`config.mk`:
```
export PLATFORM = ihp-sg13g2
export DESIGN_NAME = mult_isoschedule_ctrl
export DESIGN_NICKNAME = d
export VERILOG_FILES = /design/src/rtl/mult_isoschedule_ctrl.sv
export SDC_FILE = /design/constraint.sdc
export NUM_CORES = 1
export LEC_CHECK = 0
export BUFFER_PORTS_ARGS = -buffer_cell sg13g2_buf_2
export CAP_MARGIN = 20
export CORE_AREA = 25 25 88 91
export CTS_BUF_LIST = sg13g2_buf_2 sg13g2_buf_4 sg13g2_buf_8
export DETAILED_ROUTE_END_ITERATION = 8
export DIE_AREA = 0 0 113 116
export PLACE_DENSITY = 0.67
export SLEW_MARGIN = 40
export SYNTH_ARGS = -nofsm -noshare
export SYNTH_HDL_FRONTEND = slang
export SYNTH_SLANG_ARGS = --single-unit
```
`constraint.sdc`:
```
create_clock -name clk -period 1.7 [get_ports clk]
set_input_delay 0.425 -clock clk [delete_from_list [all_inputs] [get_ports clk]]
set_output_delay 0.425 -clock clk [all_outputs]
set_load 0.01 [all_outputs]
```
`src/rtl/mult_isoschedule_ctrl.sv`:
```
// Sequencing controller for the iso-schedule multiplication datapath.
// Accepts a job, pulses the operand load, walks the lane index with the
// product-register write enable, then holds a result-valid until it is taken.
module mult_isoschedule_ctrl #(
  parameter int unsigned DIM_A = 8,
  parameter int unsigned IDX_W = $clog2(DIM_A),
  parameter int unsigned CNT_W = 8
) (
  input  logic             clk,
  input  logic             rst_n,
  input  logic             start_valid,
  output logic             start_ready,
  input  logic [IDX_W:0]   start_len,
  input  logic             abort,
  output logic             load_en,
  output logic [IDX_W-1:0] mul_idx,
  output logic             wr_en,
  output logic             busy,
  output logic             out_valid,
  input  logic             out_ready,
  output logic [CNT_W-1:0] job_cnt
);

  localparam int unsigned LenW = IDX_W + 1;
  localparam logic [LenW-1:0] DimLen = LenW'(DIM_A);

  typedef enum logic [1:0] {StIdle, StLoad, StRun, StDone} state_e;

  state_e           state_q, state_d;
  logic [IDX_W-1:0] idx_q, idx_d;
  logic [LenW-1:0]  eff_len_q, eff_len_d;
  logic [CNT_W-1:0] job_cnt_q, job_cnt_d;

  logic [LenW-1:0]  req_len;
  logic [LenW-1:0]  last_idx;

  // Normalise the requested length: 0 and anything past DIM_A mean all lanes.
  always_comb begin
    req_len = start_len;
    if (start_len == '0 || start_len > DimLen) begin
      req_len = DimLen;
    end
    last_idx = eff_len_q - LenW'(1);
  end

  // Next-state, index, length and counter update.
  always_comb begin
    state_d   = state_q;
    idx_d     = idx_q;
    eff_len_d = eff_len_q;
    job_cnt_d = job_cnt_q;
    unique case (state_q)
      StIdle: begin
        // abort wins over a simultaneous request
        if (start_valid && !abort) begin
          eff_len_d = req_len;
          state_d   = StLoad;
        end
      end
      StLoad: begin
        idx_d   = '0;
        state_d = abort ? StIdle : StRun;
      end
      StRun: begin
        if (abort) begin
          idx_d   = '0;
          state_d = StIdle;
        end else if ({1'b0, idx_q} == last_idx) begin
          idx_d   = '0;
          state_d = StDone;
        end else begin
          idx_d = idx_q + IDX_W'(1);
        end
      end
      StDone: begin
        // abort is deliberately ignored once all lanes are written
        if (out_ready) begin
          job_cnt_d = job_cnt_q + CNT_W'(1);
          state_d   = StIdle;
        end
      end
      default: state_d = StIdle;
    endcase
  end

  // Outputs decoded from registered state; abort gates the enables combinationally.
  always_comb begin
    start_ready = (state_q == StIdle);
    load_en     = (state_q == StLoad) && !abort;
    wr_en       = (state_q == StRun) && !abort;
    mul_idx     = (state_q == StRun) ? idx_q : '0;
    busy        = (state_q != StIdle);
    out_valid   = (state_q == StDone);
    job_cnt     = job_cnt_q;
  end

  // State registers with asynchronous active-low reset.
  always_ff @(posedge clk or negedge rst_n) begin
    if (!rst_n) begin
      state_q   <= StIdle;
      idx_q     <= '0;
      eff_len_q <= '0;
      job_cnt_q <= '0;
    end else begin
      state_q   <= state_d;
      idx_q     <= idx_d;
      eff_len_q <= eff_len_d;
      job_cnt_q <= job_cnt_d;
    end
  end

endmodule

```
==> results of run 1 <==
==> metal layers <==
layer	GRT usage [%]	vias up	routed length (um)
Metal3	4.59	7	1180
Metal1	-	392	-
Metal2	8.61	302	1630
Metal5	0	-	0
Metal4	0	0	23
==> worst max-delay path, delay by kind of cell (launching register included) <==
family        cells  cell delay [ps]
buf+inv           2              250
flops             1              200
simple gates      2              310
==> flip-flops by register name (all words and copies together), names as in the netlist <==
signal,flops
job_cnt,8
eff_len_q,4
idx_q,3
state_q,2
==> report_power, final <==
part,total (W),internal [W],switching (W)
clock,0.000149,0.0000635,0.0000849
sequential,0.000740,0.000679,0.0000611
combinational,0.000312,0.000149,0.000163
==> synth_stat cells, drive strengths merged <==
cell    number
dfrbpq      17
nand2        9
o21ai        9
xnor2        9
inv          7
and2         5
nand2b       5
nand3        5
nor3         5
buf          4
nor2         4
xor2         4
nor2b        3
a21oi        2
nand3b       2
a221oi       1
a22oi        1
and3         1
mux2         1
nor4         1
or2          1
==> kinds of logic after synthesis <==
kind of cell	Yosys count	share of synthesized area, %
and+or+nand+nor	41	22.3
DFF	17	50.2
AOI/OAI and AO/OA	13	7.55
xor gates and xnor gates	13	11.4
buffers and inverters	11	7.44
muxes	1	1.09
==> per-stage QoR <==
| stage | instances | instance area, um2 | total power [W] | utilization [%] |
|---|---|---|---|---|
| 2_1_floorplan | 96 | 1660 | 0.00100 | - |
| 3_3_place_gp | 120 | 1820 | 0.00106 | 45.4 |
| 3_5_place_dp | 120 | 1820 | 0.00107 | 45.4 |
| 4_1_cts | 128 | 1880 | 0.00121 | 46.9 |
| 5_1_grt | 128 | 1880 | 0.00127 | 46.9 |
| 6_report | 128 | 1880 | 0.00120 | 46.9 |
==> worst min path at each step <==
stage,depth (start not counted),end,slack [ps],startpoint
after CTS,1,job_cnt[7]$_DFFE_PN0P_,300,job_cnt[7]$_DFFE_PN0P_
final,1,job_cnt[1]$_DFFE_PN0P_,300,job_cnt[1]$_DFFE_PN0P_
after global placement,1,job_cnt[7]$_DFFE_PN0P_,280,job_cnt[7]$_DFFE_PN0P_
after floorplan,2,eff_len_q[0]$_DFFE_PN0P_,280,eff_len_q[0]$_DFFE_PN0P_
after global routing,1,job_cnt[7]$_DFFE_PN0P_,320,job_cnt[7]$_DFFE_PN0P_
after detailed placement,1,job_cnt[7]$_DFFE_PN0P_,280,job_cnt[7]$_DFFE_PN0P_
==> cell type report <==
cell class | count | area, um2
fill | 265 | 2130
timing repair buffer | 28 | 247
sequential | 17 | 833
multi-input combinational | 68 | 702
clock buffer | 5 | 45.4
clock inverter | 3 | 16.3
inverter | 7 | 38.1
==> impl_metrics.json, run 1 <==
{
  "status": "complete, no violations",
  "drv_fanout": 0,
  "num_rows": 17,
  "htreeDepth": 2,
  "drcViolationCount": 0,
  "fp.dieH_um": 116,
  "vias": 701,
  "taps": 0,
  "rrSetupSlack_ps": 570,
  "cts_hold_buf": 0,
  "synth_nets": 105,
  "synth_top_cell_by_area": "dfrbpq_1",
  "antenna_found_initial": 0,
  "synth_area_um2": 1660,
  "crit_fanout": 8,
  "crit_arrival_ps": 940,
  "fin_crit_sh_pct": 80.4,
  "wl_per_cell_um": 22.2,
  "p_per_area_nw_per_um2": 638,
  "viasPerCell": 5.48,
  "critPathCapture": "mul_idx[2]",
  "dp_hpwl_um": 2330,
  "drv_slew": 0,
  "die_w_um": 113,
  "syn_inst": 96,
  "grt_first_pass_wirelength_um": 4540,
  "clock_skew_ps": 1.61,
  "layout_min_cycle_time_ps": 1370,
  "synth.distinct_cells": 25,
  "drt-total-wl_um": 2840,
  "synth_area_leaders": "dfrbpq_1 50%, xnor2_1 7.9%, o21ai_1 4.9%, nand2_1 3.9%, xor2_1 3.5%",
  "first_pass_iters": 4,
  "max_freq_mhz": 731,
  "place_congestion": 0.507,
  "cts.clk_slew.worst_paths_ps": 50,
  "finalHoldViolations": 0,
  "dieArea_um2": 13100,
  "tightest_slew_ps": 292,
  "setup_viol_count_final": 0,
  "worst_path_max_delay_cell": "dfrbpq_1",
  "grt_max_degree": 9,
  "cts.path.max_buffers": 2,
  "yosysWarnings": 1,
  "worstSetupStartpoint": "state_q[1]$_DFFE_PN0P_",
  "start_util_pct": 41.4,
  "cts_tree": "built",
  "ant_nets": 0,
  "r2r_cells": 5,
  "rsz0062_at_grt": "no",
  "drt_iter0_markers": 24,
  "hold_path_class": "flip-flop to flip-flop",
  "core_um2": 4010,
  "yosysSeqAreaShare_pct": 50.2,
  "cp.required_ps": 1270,
  "final.setup.tns_ps": 0,
  "antenna_cells": 0,
  "layout_common_cells": "29 x buf_2, 17 x dfrbpq_1, 10 x inv_1",
  "layout-drive-gt1-share_pct": 25.0,
  "maxSlewHeadroom_pct": 88.3,
  "cp_cell_sequence": "buf_1 > nor2b_1 > and2_1 > buf_2",
  "max_stage_delay_ps": 200,
  "whs_ps": 297,
  "irDropWorstVdd_uv": 4010,
  "ys_ff_latch": 17,
  "layout_setup_ws_ps": 333,
  "area_growth_pct": 13.5,
  "cts_buffers": 5,
  "clock_sinks": 17,
  "cts-root-buf": "buf_2",
  "cts_resized": 0,
  "end_kind": "output pin",
  "grt_pass1_vias": 713,
  "layout.nets": 136,
  "overflow": 0,
  "dp_slack_ps": 383,
  "p_leak_nw": 137,
  "r2r_end": "job_cnt[7]$_DFFE_PN0P_",
  "syn_avg_cell_area_um2": 17.3,
  "track_usage_pct": 3.20,
  "cts_setup_buffers": 0,
  "worst_setup_path_start_kind": "flip-flop",
  "io_buffers": 24,
  "synth_top_area_share_pct": 50.2,
  "drv_cap": 0,
  "ios": 25,
  "critPathKind": "flip-flop to output pin",
  "clock_latency_ps": 180,
  "final_common_cell": "buf_2",
  "rr_startpoint": "state_q[0]$_DFFE_PN0P_"
}
Note: power is estimated with default switching activity, not from simulation.
==> run 2: changes to the inputs <==
--- a/config.mk
+++ b/config.mk
@@ -11,7 +11,7 @@
 export CTS_BUF_LIST = sg13g2_buf_2 sg13g2_buf_4 sg13g2_buf_8
 export DETAILED_ROUTE_END_ITERATION = 8
 export DIE_AREA = 0 0 113 116
-export PLACE_DENSITY = 0.67
+export PLACE_DENSITY = 0.7
 export SLEW_MARGIN = 40
 export SYNTH_ARGS = -nofsm -noshare
 export SYNTH_HDL_FRONTEND = slang
==> constraint.sdc (replaced) <==
create_clock -name clk -period 1.2 [get_ports clk]
set_input_delay 0.3 -clock clk [delete_from_list [all_inputs] [get_ports clk]]
set_output_delay 0.3 -clock clk [all_outputs]
set_load 0.01 [all_outputs]
==> impl_metrics.json, run 2 (synthesis results as in run 1) <==
{
  "htreeDepth": 2,
  "cp.required_ps": 900,
  "final_core_util_pct": 47.7,
  "worst_setup_path_start_kind": "flip-flop",
  "grt_pass1_vias": 732,
  "first_pass_iters": 4,
  "io_buffers": 24,
  "largest_reg_flops": 8,
  "p_per_area_nw_per_um2": 901,
  "hp-start": "abort",
  "tightest_slew_ps": 226,
  "crit_fanout": 6,
  "final.setup.tns_ps": 0,
  "wl_metal2_um": 1890,
  "p_leak_nw": 139,
  "finalHoldViolations": 0,
  "start_util_pct": 41.4,
  "core_um2": 4010,
  "drv_cap": 0,
  "globalRoutemetal3Util_pct": 4.28,
  "cts_hold_buf": 0,
  "max_freq_mhz": 912,
  "ant_nets": 0,
  "clock_skew_ps": 3.19,
  "vias": 708,
  "drt_iter0_markers": 40,
  "layout_min_cycle_time_ps": 1100,
  "die_w_um": 113,
  "layout.nets": 139,
  "antenna_cells": 0,
  "area_growth_pct": 15.3,
  "cts_resized": 0,
  "cts.path.max_buffers": 2,
  "fin_crit_sh_pct": 91.4,
  "layout-drive-gt1-share_pct": 26.7,
  "cts_tree": "built",
  "crit_arrival_ps": 800,
  "drv_slew": 0,
  "final_common_cell": "buf_2",
  "antenna_found_initial": 0,
  "grt_use_metal4_pct": 0,
  "grt_first_pass_wirelength_um": 4680,
  "dieArea_um2": 13100,
  "fp.dieH_um": 116,
  "cts.clk_slew.worst_paths_ps": 50,
  "dr_wl_metal3_um": 1040,
  "rr_startpoint": "state_q[0]$_DFFE_PN0P_",
  "drcViolationCount": 0,
  "track_usage_pct": 3.30,
  "end_kind": "output pin",
  "taps": 0,
  "maxSlewHeadroom_pct": 91.0,
  "metal4_length_um": 38,
  "cts-root-buf": "buf_2",
  "grt_max_degree": 9,
  "use_metal2_pct": 9.42,
  "busiest_layer": "Metal2",
  "layout_common_cells": "30 x buf_2, 17 x dfrbpq_1, 10 x inv_1",
  "dp_hpwl_um": 2440,
  "overflow": 0,
  "place_congestion": 0.512,
  "ios": 25,
  "viasPerCell": 5.40,
  "hold_path_class": "primary input to flip-flop",
  "rsz0062_at_grt": "no",
  "fill_cells": 247,
  "irDropWorstVdd_uv": 4510,
  "cts_buffers": 5,
  "setup_viol_count_final": 0,
  "status": "complete, no violations",
  "num_rows": 17,
  "cts_setup_buffers": 0,
  "clock_sinks": 17,
  "drv_fanout": 0,
  "clock_latency_ps": 180,
  "drt-total-wl_um": 2960,
  "critPathKind": "flip-flop to output pin",
  "worstSetupStartpoint": "state_q[0]$_DFFE_PN0P_",
  "wl_per_cell_um": 22.6
}
run 2: cell count changes in the layout (fill, tap and decap cells not counted):
cell	previous run	this run
buf_1	4	6
buf_2	29	30
nand2_1	9	8
nand2_2	0	1
nor2_1	4	3
nor2_2	0	1
run 2: worst paths after layout:
kind | to | slack, ps | cells after the start
setup reg to reg | job_cnt[7]$_DFFE_PN0P_ | 140 | 5
hold / removal | state_q[1]$_DFFE_PN0P_ | 280 | 2
hold reg to reg | job_cnt[1]$_DFFE_PN0P_ | 300 | 1
setup / recovery | out_valid | 100 | 3
min in group asynchronous | job_cnt[1]$_DFFE_PN0P_ | 290 | 1
max in group asynchronous | state_q[0]$_DFFE_PN0P_ | 620 | 2
run 2: through the flow:
step / worst slack (ps) / cell area, um2 / std cells / power [W] / hold slack, ps
after floorplan: 156 / 1660 / 96 / 0.00142 / 280
after global placement: 105 / 1840 / 123 / 0.00150 / 272
after detailed placement: 43.6 / 1840 / 123 / 0.00152 / 287
after CTS: 36.2 / 1900 / 131 / 0.00173 / 271
after global routing: 18.8 / 1910 / 131 / 0.00182 / 275
final: 103 / 1910 / 131 / 0.00172 / 283
run 2: routing by layer:
layer   vias to the layer above  share of wire, %
Metal5                        -                 0
Metal2                      300                64
Metal1                      397                 -
Metal3                       11                35
Metal4                        0               1.3
run 2: worst max-delay path, cell delays in order, from the launching register on:
cell      delay [ps]
dfrbpq_1         250
buf_1            140
and2_1           130
buf_2            100
run 2: layout make-up:
cell class,instances,area (um2),area share (%)
clock buffer,5,45.4,2.37
clock inverter,3,16.3,0.854
timing repair buffer,31,270,14.1
sequential,17,833,43.5
multi-input combinational,68,709,37.1
inverter,7,38.1,1.99
run 2: power by group:
part	internal (W)	switching [W]
Combinational	0.000220	0.000236
Sequential	0.000962	0.0000915
Clock	0.0000901	0.000123
Total	0.00127	0.000451
